<file path="src/rtl/clkdiv_pkg.sv">
// Shared types and helpers for the clock divider scheduler.
// Holds the FSM state encoding, quiesce length and N legality check.
package clkdiv_pkg;

  typedef enum logic [2:0] {
    BOOT,
    IDLE,
    WAIT_LOW,
    QUIESCE,
    LOAD,
    SETTLE,
    DONE
  } state_t;

  localparam int QUIESCE_CYCLES = 2;
  localparam int MAX_W = 64;

  // An even divider can only take nonzero even factors.
  function automatic logic is_legal_n(
    input logic [MAX_W-1:0] n
  );
    return (n != '0) && !n[0];
  endfunction

endpackage

</file>
<file path="src/rtl/clkdiv_sched_rr_arbiter.sv">
// Combinational round-robin arbiter; search starts at ptr.
// Ports: req, ptr in; gnt (one-hot), idx, valid out.
module rr_arbiter #(
  parameter int NREQ = 2,
  localparam int PW = (NREQ > 1) ? $clog2(NREQ) : 1
) (
  input  logic [NREQ-1:0] req,
  input  logic [PW-1:0]   ptr,
  output logic [NREQ-1:0] gnt,
  output logic [PW-1:0]   idx,
  output logic            valid
);

  logic [PW:0]   s;
  logic [PW-1:0] j;

  // Walk offsets from far to near so the nearest
  // requester after ptr is the one left standing.
  always_comb begin
    gnt   = '0;
    idx   = '0;
    valid = 1'b0;
    s     = '0;
    j     = '0;
    for (int k = NREQ - 1; k >= 0; k--) begin
      s = {1'b0, ptr} + (PW+1)'(k);
      if (s >= (PW+1)'(NREQ))
        s = s - (PW+1)'(NREQ);
      j = s[PW-1:0];
      if (req[j]) begin
        gnt    = '0;
        gnt[j] = 1'b1;
        idx    = j;
        valid  = 1'b1;
      end
    end
  end

endmodule

</file>
<file path="src/rtl/clkdiv_sched.sv">
// Shares one even divider among NREQ requesters with glitch-free
// reconfiguration: wait div_out low, disable, load N, enable, settle, ack.
// Ports: clk, reset_n (sync, active-low); req/req_n from requesters;
//        ack/err one-hot pulses; div_out in; div_n/div_en to divider;
//        cur_n active factor; busy while reconfiguring.
module clkdiv_sched #(
  parameter int WIDTH     = 32,
  parameter int NREQ      = 2,
  parameter int DEFAULT_N = 2,
  parameter int SETTLE    = 4,
  parameter int TIMEOUT   = 1024
) (
  input  logic                  clk,
  input  logic                  reset_n,
  input  logic [NREQ-1:0]       req,
  input  logic [NREQ*WIDTH-1:0] req_n,
  output logic [NREQ-1:0]       ack,
  output logic [NREQ-1:0]       err,
  input  logic                  div_out,
  output logic [WIDTH-1:0]      div_n,
  output logic                  div_en,
  output logic [WIDTH-1:0]      cur_n,
  output logic                  busy
);

  import clkdiv_pkg::*;

  localparam int PW = (NREQ > 1) ? $clog2(NREQ) : 1;
  localparam int TW = $clog2(TIMEOUT + 1);
  localparam int CW = $clog2(SETTLE + QUIESCE_CYCLES + 1);
  localparam logic [WIDTH-1:0] DN = WIDTH'(DEFAULT_N);

  state_t           state;
  logic [PW-1:0]    ptr;
  logic [PW-1:0]    gidx;
  logic [PW-1:0]    ptr_nx;
  logic [PW:0]      inc;
  logic [NREQ-1:0]  gnt;
  logic [NREQ-1:0]  gsel;
  logic             gvalid;
  logic [WIDTH-1:0] nreq;
  logic [WIDTH-1:0] gn;
  logic [WIDTH-1:0] rn [NREQ];
  logic [TW-1:0]    wcnt;
  logic [CW-1:0]    cnt;

  for (genvar i = 0; i < NREQ; i++) begin : g_rn
    assign rn[i] = req_n[i*WIDTH +: WIDTH];
  end

  rr_arbiter #(
    .NREQ (NREQ)
  ) u_arb (
    .req   (req),
    .ptr   (ptr),
    .gnt   (gnt),
    .idx   (gidx),
    .valid (gvalid)
  );

  assign gn     = rn[gidx];
  assign inc    = {1'b0, gidx} + (PW+1)'(1);
  assign ptr_nx = (inc == (PW+1)'(NREQ)) ? '0
                                         : inc[PW-1:0];

  always_ff @(posedge clk) begin
    if (!reset_n) begin
      state  <= BOOT;
      div_en <= 1'b0;
      div_n  <= DN;
      cur_n  <= DN;
      nreq   <= DN;
      ack    <= '0;
      err    <= '0;
      busy   <= 1'b0;
      ptr    <= '0;
      gsel   <= '0;
      wcnt   <= '0;
      cnt    <= '0;
    end else begin
      ack <= '0;
      err <= '0;
      unique case (state)
        BOOT: begin
          div_en <= 1'b1;
          state  <= IDLE;
        end
        IDLE: begin
          // Hold off one cycle after an immediate ack so
          // the requester can drop req before re-arbitration.
          if (gvalid && ack == '0) begin
            ptr  <= ptr_nx;
            nreq <= gn;
            gsel <= gnt;
            if (!is_legal_n(MAX_W'(gn))) begin
              ack <= gnt;
              err <= gnt;
            end else if (gn == cur_n) begin
              ack <= gnt;
            end else begin
              busy  <= 1'b1;
              wcnt  <= '0;
              state <= WAIT_LOW;
            end
          end
        end
        WAIT_LOW: begin
          if (!div_out || wcnt == TW'(TIMEOUT - 1)) begin
            div_en <= 1'b0;
            cnt    <= '0;
            state  <= QUIESCE;
          end else begin
            wcnt <= wcnt + TW'(1);
          end
        end
        QUIESCE: begin
          if (cnt == CW'(QUIESCE_CYCLES - 1)) begin
            cnt   <= '0;
            state <= LOAD;
          end else begin
            cnt <= cnt + CW'(1);
          end
        end
        LOAD: begin
          div_n  <= nreq;
          cur_n  <= nreq;
          div_en <= 1'b1;
          cnt    <= '0;
          state  <= clkdiv_pkg::SETTLE;
        end
        clkdiv_pkg::SETTLE: begin
          if (cnt == CW'(SETTLE - 1)) begin
            ack   <= gsel;
            cnt   <= '0;
            state <= DONE;
          end else begin
            cnt <= cnt + CW'(1);
          end
        end
        DONE: begin
          busy  <= 1'b0;
          state <= IDLE;
        end
        default: state <= BOOT;
      endcase
    end
  end

endmodule

</file>
<file path="config.mk">
export PLATFORM = ihp-sg13g2
export DESIGN_NAME = clkdiv_sched
export DESIGN_NICKNAME = d
export VERILOG_FILES = /design/src/rtl/clkdiv_pkg.sv /design/src/rtl/clkdiv_sched_rr_arbiter.sv /design/src/rtl/clkdiv_sched.sv
export SDC_FILE = /design/constraint.sdc
export NUM_CORES = 1
export LEC_CHECK = 0
export ABC_CLOCK_PERIOD_IN_PS = 1600
export BUFFER_PORTS_ARGS = -buffer_cell sg13g2_buf_2
export CORE_ASPECT_RATIO = 0.75
export CORE_UTILIZATION = 45
export DETAILED_ROUTE_END_ITERATION = 12
export PLACE_DENSITY = 0.72
export SLEW_MARGIN = 20
export SYNTH_ARGS = -nofsm -noshare
export SYNTH_HDL_FRONTEND = slang
export SYNTH_SLANG_ARGS = --single-unit
</file>
<file path="constraint.sdc">
create_clock -name clk -period 1.6 [get_ports clk]
set_input_delay 0 -clock clk [delete_from_list [all_inputs] [get_ports clk]]
set_output_delay 0 -clock clk [all_outputs]
set_load 0.03 [all_outputs]
</file>
==> metrics, run 1 <==
Clock Skew=between 0.006 and 0.007 ns; Cell Count, Final, Fillers Out=1078; clk root buf=buf_8; share of synthesized area spent on multiplexers=less than 1%; hold depth=5; combined global-route utilization of all metal layers=11.08%; number of standard cells after synthesis=roughly 770; initial cell density of the core=46.91%; depth of the worst register-to-register path=10; wire per inst=about 28 µm; final cycle utilization of the critical path=102.1%; max-capacitance violation count=0; detailed-route DRC error count=0; final slew viol count=0; total detailed-routing wirelength=about 30 mm; cell area after layout=approximately 14000 µm²; # IOs=139; Highest Clock Rate=roughly 610 MHz; number of clock sinks=90; flops & latches, synth=90; prevailing post-synth register cell=dfrbpq_1; number of warnings printed during yosys synthesis=1; number of diodes=0; area added between synthesis and finish=31.69%; post-route setup slack=-0.03374 ns; global-route wire length before repair=approximately 45 mm; Slew headroom=86.03%; GRT busiest layer=Metal2; combinational family with the most area after synthesis=simple AND/OR/NAND/NOR gates; routability-driven placement congestion ratio=around 0.57; tapcell count=0; number of nets in the finished design=about 1.1k; Routed Antenna Nets=0; final critical path time including I/O delays and setup=1.634 ns; synthesized-area fraction occupied by and/or/nand/nor cells=30.72%; final count of hold timing violations=0; most common cell after layout, fill and taps aside=buf_2; crit-path leading delay family=compound AO/OA/AOI/OAI gates; overflow left after global routing=0; commonest non-fill, non-tap cells in the layout=buf_2, a21oi_1, nand2_1; die width=roughly 210 µm; worst ir drop on vdd=9512 µV; clock tree from TritonCTS=done; proportion of layout cells with a drive suffix above 1=around a fifth; crit path buf inv count=3; core region area=roughly 23000 µm²; static power due to leakage=roughly 0.63 µW; Critical Path AT=approximately 1.8 ns; number of different library cells in the post-synthesis netlist=38; cells along the critical path=nor2b_2 -> buf_8 -> buf_8 -> o21ai_1 -> a21oi_2 -> or4_1 -> buf_1 -> nor3_2 -> a21o_1 -> a21o_1; global routing usage on Metal2=about a quarter; type of origin of the critical path=flip-flop; Via Count=6435; fraction of Metal4 tracks used by global routing=less than 1%; clock network latency to the later pin of the worst-skew pair=approximately 0.30 ns; Post-Place Cells=~1k; clock slew seen by the registers of the worst setup and hold paths=0.03 ns; failing checks=max-fanout violations, negative setup slack; pin slew with the least headroom to its limit=between 0.3 and 0.4 ns; detailed-route vias per instance=about 6.0; peak fanout along the critical path=7; CP Data Required Time=around 1.8 ns; max-fanout violation count=1; height of the die=roughly 170 µm; largest net degree at the start of global routing=17; type of the worst min-delay path=primary input to flip-flop; Stages on worst setup path=10; Crit-path slowest cell=or4_1; per-instance average area after synthesis=13.87 µm²; count of standard-cell rows=34; RSZ-0062 raised after global routing=true; GR Util Metal3=roughly a fifth; area share of xor/xnor cells in the synthesized design=2.711%; antenna violations before repair=0; clock buffers created by TritonCTS=17; highest cell delay on the worst timing path=approximately 0.28 ns; iteration count of the initial detailed-routing pass=5; Setup-failing EPs final=4; htree depth=4; critical path capture point type=flip-flop; post-synth design cell area=~11000 µm²; estimated wirelength of the detail-placed design=23.68 mm; starting DRC count in detailed routing=approximately 550; Die Area=~36000 µm²; number of global-route vias before repair=~6.4k; Compound-Gate Fraction of Synth Area=approximately 16%; portion of the post-synthesis area used by sequential elements=between 40% and 50%; worst setup path category=flip-flop to flip-flop; power density over the cells=between 400 and 500 nW/µm²; run status=finished with violations; cell area after placement=between 10000 and 15000 µm²; number of buffer cells added on primary ports=roughly 140; number of buffers between clock root and the deepest sink=2
## cells by family (layout without fill, tap and decap cells)
kind of cell / after synthesis / in the layout
AOI/OAI and AO/OA: 186 / 186
xor gates and xnor gates: 20 / 20
buffers and inverters: 108 / 325
DFF: 90 / 90
muxes: 2 / 2
other: 1 / 90
and+or+nand+nor: 365 / 365
## per-stage QoR
stage | hold slack (ns) | total power (µW) | worst slack, ns | TNS (ns) | utilization (%)
after floorplan | 0.1102 | 3755 | 0.1614 | 0 | -
after global placement | 0.2228 | 4000 | 0.06274 | 0 | 55.07
after detailed placement | 0.2238 | 4009 | 0.01242 | 0 | 55.07
after CTS | 0.0005440 | 6284 | 0.0006581 | 0 | 60.93
after global routing | 0.001678 | 6524 | -0.04923 | -0.2998 | 61.77
final | 0.02331 | 6317 | -0.03374 | -0.05390 | 61.77
## area by class of cell
type / instances / area (µm²)
fillers: 1213 / 8725
multi-input cells: 573 / 5425
flip-flops and latches: 90 / 4422
repair buffers: 274 / 2653
clock buffers: 17 / 749.3
tie cells: 90 / 653.2
inverters: 28 / 165.1
clock inverters: 6 / 32.66
## metal layers
metal   wire length, µm  vias up
Metal2            13190     2888
Metal1                -     3202
Metal4             2163        8
Metal3            14530      337
Metal5               59        -
## Yosys cell counts (7+ instances only)
cell      count  area, µm²
xor2_1       11      159.7
nand2b_1     92      834.6
nand3_1      24      217.7
nor4_2        8      174.2
nand4_1      16      174.2
xnor2_1       9      130.6
inv_1        27      147.0
nand2_1      98      711.2
buf_1        64      464.5
buf_2         8      72.58
dfrbpq_1     90       4409
nor4_1       28      304.8
nor2b_1       7      63.50
a21oi_1     133       1207
a22oi_1       8      86.79
nor2_1       54      391.9
o21ai_1      33      299.4
nor3_1       14      127.0
## worst min-delay path: stages
cell and delay (ns):
buf_2 0.08, nand2_1 0.04, a21oi_1 0.08, a21oi_1 0.06, nor2_1 0.03
## flip-flops by register name, indices dropped and copies added, names as in the netlist
name	count
ack	2
busy	1
cnt	3
cur_n	32
div_en	1
err	2
gsel	2
nreq	32
ptr	1
state	3
wcnt	11
## final timing paths
path                            slack (ns)        end  startpoint
worst max-delay path                 -0.03   state[0]         ptr
worst min-delay path                  0.02   nreq[30]   req_n[62]
worst max register to register       -0.03   state[0]         ptr
worst min register to register        0.29  cur_n[29]    nreq[29]
## timing repair
action / 4_1_cts / 5_1_grt
resized for setup: 3 / 21
pin swaps: 2 / 15
setup buffers: 0 / 8
hold buffers: 33 / 1
hold endpoints to repair: 21 / 1
endpoints found under the setup margin: 2 / 16
## power breakdown
group	total, µW	switching, µW	internal [µW]
clock	2210	705	1510
combinational	843	505	339
sequential	3260	49.1	3210
Note: power is estimated with default switching activity, not from simulation.
==> run 2: changes to the inputs <==
--- a/config.mk
+++ b/config.mk
@@ -5,7 +5,7 @@
 export SDC_FILE = /design/constraint.sdc
 export NUM_CORES = 1
 export LEC_CHECK = 0
-export ABC_CLOCK_PERIOD_IN_PS = 1600
+export ABC_CLOCK_PERIOD_IN_PS = 2000
 export BUFFER_PORTS_ARGS = -buffer_cell sg13g2_buf_2
 export CORE_ASPECT_RATIO = 0.75
 export CORE_UTILIZATION = 45
==> constraint.sdc (replaced) <==
create_clock -name clk -period 2 [get_ports clk]
set_input_delay 0 -clock clk [delete_from_list [all_inputs] [get_ports clk]]
set_output_delay 0 -clock clk [all_outputs]
set_load 0.03 [all_outputs]
==> run 2 against run 1 <==
Net effect: the flow finishes with violations (max-fanout violations); count of clock-buffer cells in the layout unchanged; sequential power decreased by 20%; non-clock buffer count fell by 35; critical endpoint is now wcnt[6]; highest routed layer unchanged.
==> metrics, run 2 (synthesis gave the netlist of run 1 again) <==
run status=finished with violations (unchanged); failing checks=max-fanout violations (was max-fanout violations, negative setup slack); number of fillers in the final layout=1240 (was 1213); global routing usage on Metal2=23.95% (was 24.77%); Place WS=0.2286 ns (was 0.01242 ns); Seq. cell area=4409 µm² (was 4422 µm²); number of clock sinks=90 (unchanged); GRT busiest layer=Metal2 (unchanged); core region area=22830 µm² (unchanged); fraction of Metal4 tracks used by global routing=0.5542% (was 0.7635%); RSZ-0062 raised after global routing=false (was true); detailed-route DRC error count=0 (unchanged); count of standard-cell rows=34 (unchanged); power density over the cells=366.2 nW/µm² (was 448.0 nW/µm²); number of nets in the finished design=1108 (was 1143); wire per inst=27.44 µm (was 27.77 µm); final slew viol count=0 (unchanged); peak fanout along the critical path=8 (was 7); Setup-failing EPs final=0 (was 4); proportion of power drawn by combinational gates=12.9% (was 13.3%); overflow left after global routing=0 (unchanged); pin slew with the least headroom to its limit=0.5781 ns (was 0.3502 ns); max-capacitance violation count=0 (unchanged); htree depth=4 (unchanged); largest registers ranked by flip-flop count=cur_n x32, nreq x32, wcnt x11 (unchanged); area added between synthesis and finish=28.27% (was 31.69%); estimated wirelength of the detail-placed design=22.63 mm (was 23.68 mm); final cycle utilization of the critical path=91.65% (was 102.1%); proportion of layout cells with a drive suffix above 1=16.97% (was 18.92%); switching power=994.8 µW (was 1259 µW); combined global-route utilization of all metal layers=10.64% (was 11.08%); # IOs=139 (unchanged); global-route wire length before repair=43.37 mm (was 44.96 mm); clock slew seen by the registers of the worst setup and hold paths=0.03 ns (about the same); commonest non-fill, non-tap cells in the layout=buf_2, a21oi_1, nand2_1 (unchanged); type of the worst min-delay path=primary input to flip-flop (unchanged); die width=213.1 µm (unchanged); most common cell after layout, fill and taps aside=buf_2 (unchanged); largest net degree at the start of global routing=17 (unchanged); clock tree from TritonCTS=done (unchanged); type of origin of the critical path=flip-flop (unchanged); accumulated negative setup slack=0 ns (was -0.05390 ns); final count of hold timing violations=0 (unchanged); Routed Antenna Nets=0 (unchanged); clk root buf=buf_8 (unchanged); max-fanout violation count=1 (unchanged); number of buffer cells added on primary ports=138 (unchanged); Critical Path AT=1.98 ns (was 1.81 ns); CP Data Required Time=2.15 ns (was 1.78 ns); GR Util Metal3=18.48% (was 19.33%); sequential power share=51.8% (was 51.6%); starting DRC count in detailed routing=549 (was 554); switching part of the total=19.78% (was 19.93%); worst setup path category=flip-flop to flip-flop (unchanged); Cell Count, Final, Fillers Out=1043 (was 1078); worst ir drop on vdd=9590 µV (was 9512 µV); Die Area=35930 µm² (unchanged); Clock Skew=0.01358 ns (was 0.006906 ns); area of the multi-input gates=5380 µm² (was 5425 µm²); proportion of power drawn by the clock network=35.3% (was 35.0%); Post-Place Cells=978 (was 1013); post-route setup slack=0.1669 ns (was -0.03374 ns); number of global-route vias before repair=6281 (was 6415); Via Count=6186 (was 6435); Highest Clock Rate=545.5 MHz (was 612.1 MHz); Slew headroom=76.94% (was 86.03%); final critical path time including I/O delays and setup=1.833 ns (was 1.634 ns); detailed-route vias per instance=5.931 (was 5.969); antenna violations before repair=0 (unchanged); clock network latency to the later pin of the worst-skew pair=0.31 ns (was 0.30 ns); number of buffers between clock root and the deepest sink=2 (unchanged); routability-driven placement congestion ratio=0.5675 (was 0.5715); clock buffers created by TritonCTS=17 (unchanged); initial cell density of the core=46.91% (unchanged); total detailed-routing wirelength=28.62 mm (was 29.94 mm); critical path capture point type=flip-flop (unchanged); static power due to leakage=0.6451 µW (was 0.6299 µW); internal power=4033 µW (was 5057 µW); height of the die=168.6 µm (unchanged); number of diodes=0 (unchanged); tapcell count=0 (unchanged); iteration count of the initial detailed-routing pass=5 (unchanged)
-- run 2: cell count changes in the layout (fill, tap and decap cells not counted), moves of 2 or more --
cell           previous run  this run
dlygate4sd3_1            34        39
nor4_1                   25        28
dfrbpq_2                  7         0
buf_4                     3         0
nor4_2                   11         8
dfrbpq_1                 83        90
buf_2                   148       141
buf_1                    85        59
a21oi_1                 131       133
buf_8                     5         1
a21oi_2                   4         2
-- run 2: power by group through the flow --
stage | sequential [µW] | combinational (µW) | clock (µW)
floorplan | 2620 | 384 | 0
global placement | 2630 | 548 | 0
detailed placement | 2630 | 551 | 0
CTS | 2610 | 616 | 1810
global route | 2610 | 704 | 1870
finish | 2610 | 647 | 1780
-- run 2: per-stage QoR --
step / power [µW] / instance area, µm² / hold WS (ns) / util (%)
global placement: 3175 / 12290 / 0.2281 / 53.83
global route: 5189 / 13730 / 0.01371 / 60.17
floorplan: 3004 / 11350 / 0.1102 / -
finish: 5029 / 13730 / 0.01929 / 60.17
CTS: 5031 / 13640 / 0.001990 / 59.76
detailed placement: 3179 / 12290 / 0.2319 / 53.83
-- run 2: final timing paths --
check | startpoint | to | slack, ns | depth (start not counted)
hold reg to reg | nreq[25] | cur_n[25] | 0.30 | 2
hold / removal | req_n[31] | nreq[31] | 0.02 | 5
setup reg to reg | ptr | wcnt[6] | 0.17 | 8
setup / recovery | ptr | wcnt[6] | 0.17 | 8
-- run 2: repair_timing --
item | CTS | global route
endpoints found under the setup margin | 0 | 8
setup buffers | 0 | 3
resized for setup | 0 | 1
hold buffers | 35 | 4
endpoints found under the hold margin | 25 | 3
-- run 2: final cells by class --
class / instances / share of cell area (%)
inverter: 28 / 1.202
clock inverter: 6 / 0.2378
tie: 90 / 4.756
sequential: 90 / 32.10
clock buffer: 17 / 5.456
timing repair buffer: 239 / 17.07
multi-input combinational: 573 / 39.17
-- run 2: per-layer routing --
| layer | part of all wire [%] | vias up | wire [µm] |
|---|---|---|---|
| Metal2 | 46 | 2790 | 13260 |
| Metal5 | 0.73 | - | 208 |
| Metal1 | - | 3134 | - |
| Metal4 | 5.0 | 16 | 1424 |
| Metal3 | 48 | 246 | 13730 |
-- run 2: critical path, stage by stage, from the launching register on --
cell      delay, ns
dfrbpq_1       0.21
nand2b_2       0.14
buf_1          0.21
nand3_1        0.15
a21oi_1        0.11
or4_1          0.16
nor4_2         0.06
a221oi_1       0.47
a21oi_1        0.16
==> run 3: changes to the inputs <==
--- a/config.mk
+++ b/config.mk
@@ -5,12 +5,15 @@
 export SDC_FILE = /design/constraint.sdc
 export NUM_CORES = 1
 export LEC_CHECK = 0
+export ABC_AREA = 1
 export ABC_CLOCK_PERIOD_IN_PS = 2000
 export BUFFER_PORTS_ARGS = -buffer_cell sg13g2_buf_2
 export CORE_ASPECT_RATIO = 0.75
 export CORE_UTILIZATION = 45
 export DETAILED_ROUTE_END_ITERATION = 12
+export GPL_TIMING_DRIVEN = 0
 export PLACE_DENSITY = 0.72
+export SKIP_LAST_GASP = 1
 export SLEW_MARGIN = 20
 export SYNTH_ARGS = -nofsm -noshare
 export SYNTH_HDL_FRONTEND = slang
==> run 3 against run 2 <==
Net effect: area after synthesis fell by 1.8%; global-route usage fell by 0.83 points; the run still ends with max-fanout violations unresolved; setup slack got worse by 0.071 ns; clock power barely moved; cell area rose by 1.4%; via count fell by 8.7%; count of clock-buffer cells in the layout did not move; sequential power rose by 28%.
==> metrics, run 3 <==
failing checks=max-fanout violations (unchanged); clock buffers created by TritonCTS=17 (unchanged); detailed-route DRC error count=0 (unchanged); core occupancy in the finished layout=61.53% (was 60.17%); worst setup path category=flip-flop to flip-flop (unchanged); cell area after layout=13930 µm² (was 13730 µm²); core region area=22640 µm² (was 22830 µm²); Routed Antenna Nets=0 (unchanged); most common cell after layout, fill and taps aside=buf_2 (unchanged); max-fanout violation count=1 (unchanged); power density over the cells=536.1 nW/µm² (was 366.2 nW/µm²); antenna violations before repair=0 (unchanged); Via Count=5650 (was 6186); final count of hold timing violations=0 (unchanged); critical register-to-register path endpoint=state[0] (was wcnt[6]); clock slew seen by the registers of the worst setup and hold paths=0.03 ns (about the same); Critical Path AT=2.07 ns (was 1.98 ns); wire per inst=24.49 µm (was 27.44 µm); cell type with the highest aggregate area in the netlist=dfrbpq_1 (unchanged); post-synth design cell area=10510 µm² (was 10710 µm²); setup slack of the worst register-to-register path=0.1 ns (was 0.17 ns); highest cell delay on the worst timing path=0.20 ns (was 0.47 ns); number of buffers between clock root and the deepest sink=2 (unchanged); worst ir drop on vdd=16330 µV (was 9590 µV); number of buffer cells added on primary ports=136 (was 138); iteration count of the initial detailed-routing pass=4 (was 5); cells along the critical path=inv_4 -> nand2_2 -> buf_1 -> buf_4 -> buf_4 -> nand3_1 -> nand2_2 -> nand2_1 -> nand2_1 -> nand2_1 -> nor2_2 -> nand2_2 -> nor2_2 -> nand2_2 -> nand2_2 -> nand2_2 -> buf_2 -> buf_1 -> nand2_2 -> nor2_1 -> nor3_2 (was nand2b_2 -> buf_1 -> nand3_1 -> a21oi_1 -> or4_1 -> nor4_2 -> a221oi_1 -> a21oi_1); tapcell count=0 (unchanged); portion of the post-synthesis area used by sequential elements=41.93% (was 41.18%); prevailing post-synth register cell=dfrbpq_1 (unchanged); most frequently used cell type in the post-synthesis netlist=nand2_1 (was a21oi_1); largest net degree at the start of global routing=17 (unchanged); Hold Path Origin=req_n[29] (was req_n[31]); detailed-route vias per instance=5.241 (was 5.931); number of different library cells in the post-synthesis netlist=29 (was 38); hold depth=4 (was 5); type of the worst min-delay path=primary input to flip-flop (unchanged); Area contributors post-synth=dfrbpq_1, nand2_1, a21oi_1, o21ai_1, nand3_1 (was dfrbpq_1, a21oi_1, nand2b_1, nand2_1, buf_1); number of nets in the finished design=1143 (was 1108); Clock Skew=0.007033 ns (was 0.01358 ns); overall power of the completed layout=7469 µW (was 5029 µW); top cell types by occurrence after synthesis=nand2_1, dfrbpq_1, a21oi_1, inv_1, o21ai_1 (was a21oi_1, nand2_1, nand2b_1, dfrbpq_1, buf_1); type of origin of the critical path=flip-flop (unchanged); Highest Clock Rate=525.1 MHz (was 545.5 MHz); estimated wirelength of the detail-placed design=21.39 mm (was 22.63 mm); # IOs=139 (unchanged); clock network latency to the later pin of the worst-skew pair=0.30 ns (was 0.31 ns); number of clock sinks=90 (unchanged); pin slew with the least headroom to its limit=0.3553 ns (was 0.5781 ns); number of warnings printed during yosys synthesis=1 (unchanged); final slew viol count=0 (unchanged); htree depth=4 (unchanged); Setup-failing EPs final=0 (unchanged); launching point of the worst reg2reg path=ptr (unchanged); static power due to leakage=0.6287 µW (was 0.6451 µW); number of diodes=0 (unchanged); clk root buf=buf_8 (unchanged); proportion of layout cells with a drive suffix above 1=28.94% (was 16.97%); number of global-route vias before repair=5962 (was 6281); Most common cell on crit path=nand2_2 (was a21oi_1); depth of the worst register-to-register path=21 (was 8); peak fanout along the critical path=8 (unchanged); starting DRC count in detailed routing=330 (was 549); cell area after placement=12650 µm² (was 12290 µm²); critical path capture point type=flip-flop (unchanged); CP Data Required Time=2.16 ns (was 2.15 ns); top cell type's share of synthesized area=41.93% (was 41.18%); Crit-path slowest cell=dfrbpq_2 (was a221oi_1); final critical path time including I/O delays and setup=1.904 ns (was 1.833 ns); count of standard-cell rows=34 (unchanged); overflow left after global routing=0 (unchanged); die width=211.5 µm (was 213.1 µm); Slew headroom=85.83% (was 76.94%); combined global-route utilization of all metal layers=9.806% (was 10.64%); height of the die=167.4 µm (was 168.6 µm); Die Area=35400 µm² (was 35930 µm²); final cycle utilization of the critical path=95.22% (was 91.65%); global-route wire length before repair=39.30 mm (was 43.37 mm); largest registers ranked by flip-flop count=cur_n x32, nreq x32, wcnt x11 (unchanged); routability-driven placement congestion ratio=0.5092 (was 0.5675); run status=finished with violations (unchanged); number of standard cells after synthesis=773 (was 772); clock tree from TritonCTS=done (unchanged); total detailed-routing wirelength=26.40 mm (was 28.62 mm); per-instance average area after synthesis=13.60 µm² (was 13.87 µm²); destination of the worst hold path=nreq[29] (was nreq[31]); max-capacitance violation count=0 (unchanged); commonest non-fill, non-tap cells in the layout=buf_2, nand2_1, buf_1, tiehi, dfrbpq_1 (was buf_2, a21oi_1, nand2_1); initial cell density of the core=46.44% (was 46.91%); area added between synthesis and finish=32.49% (was 28.27%); flops & latches, synth=90 (unchanged)
==> run 3: cell count changes in the layout (fill, tap and decap cells not counted), sizes merged, moves of 35 or more <==
| cell | delta |
|---|---|
| nand3 | +39 |
| o21ai | +35 |
| a21oi | -46 |
| nand2 | +68 |
| buf | +55 |
| nor4 | -36 |
| inv | +45 |
| nand2b | -44 |
==> run 3: final cells by class <==
class,instances,area [µm²]
clock inverter,6,32.66
multi-input combinational,538,5010
timing repair buffer,193,1880
fill,1258,8709
tie,90,653.2
buffer,71,776.6
clock buffer,17,749.3
sequential,90,4411
inverter,73,419.1
==> run 3: through the flow <==
stage	TNS, ns	cells	hold WS, ns	setup WS (ns)
after floorplan	0	862	0.2033	0.5238
after global placement	0	998	0.2555	0.1702
after detailed placement	-8.326	1033	0.2575	-0.6407
after CTS	0	1066	0.0004471	0.003113
after global routing	-0.1654	1078	0.001046	-0.05559
final	0	1078	0.01359	0.09554
==> run 3: critical path, delay by kind of cell, from the launching register on <==
kind | cells | cell delay, ns
and+or+nand+nor | 15 | 1.05
DFF | 1 | 0.20
buffers and inverters | 6 | 0.51
==> run 3: repair_timing <==
action / in CTS / in global routing
gates resized for setup: 21 / 32
endpoints found under the setup margin: 19 / 14
cloned: 0 / 0
hold endpoints to repair: 12 / 2
pin swaps: 2 / 22
hold buffers: 7 / 2
setup buffers: 3 / 10
==> run 3: layer usage <==
layer / global-route usage [%] / vias up / routed length [µm]
Metal2: 21.72 / 2460 / 12240
Metal1: - / 3048 / -
Metal5: 0 / - / 30
Metal3: 17.76 / 140 / 13060
Metal4: 0.06248 / 2 / 1070
==> run 3: power breakdown <==
part           internal [µW]  switching (µW)
clock                   1200             565
sequential              3100             228
combinational            913            1450
==> run 3: cell families (layout without fill, tap and decap cells) <==
group / Yosys count / count (layout) / share of synthesized area (%)
other cells: 1 / 90 / 0.06903
buf+inv: 144 / 360 / 11.29
flops: 90 / 90 / 41.93
simple gates: 376 / 376 / 32.32
xor+xnor: 5 / 5 / 0.6903
compound gates: 157 / 157 / 13.70
==> run 3: worst max-delay path by stage <==
stage / start / endpoint / slack [ns] / cells after the start
finish: ptr / state[0] / 0.1 / 21
global route: ptr / state[0] / -0.06 / 20
CTS: ptr / wcnt[5] / 0.003 / 23
detailed placement: ptr / wcnt[5] / -0.64 / 23
global placement: ptr / wcnt[3] / 0.17 / 20
floorplan: ptr / wcnt[1] / 0.52 / 20
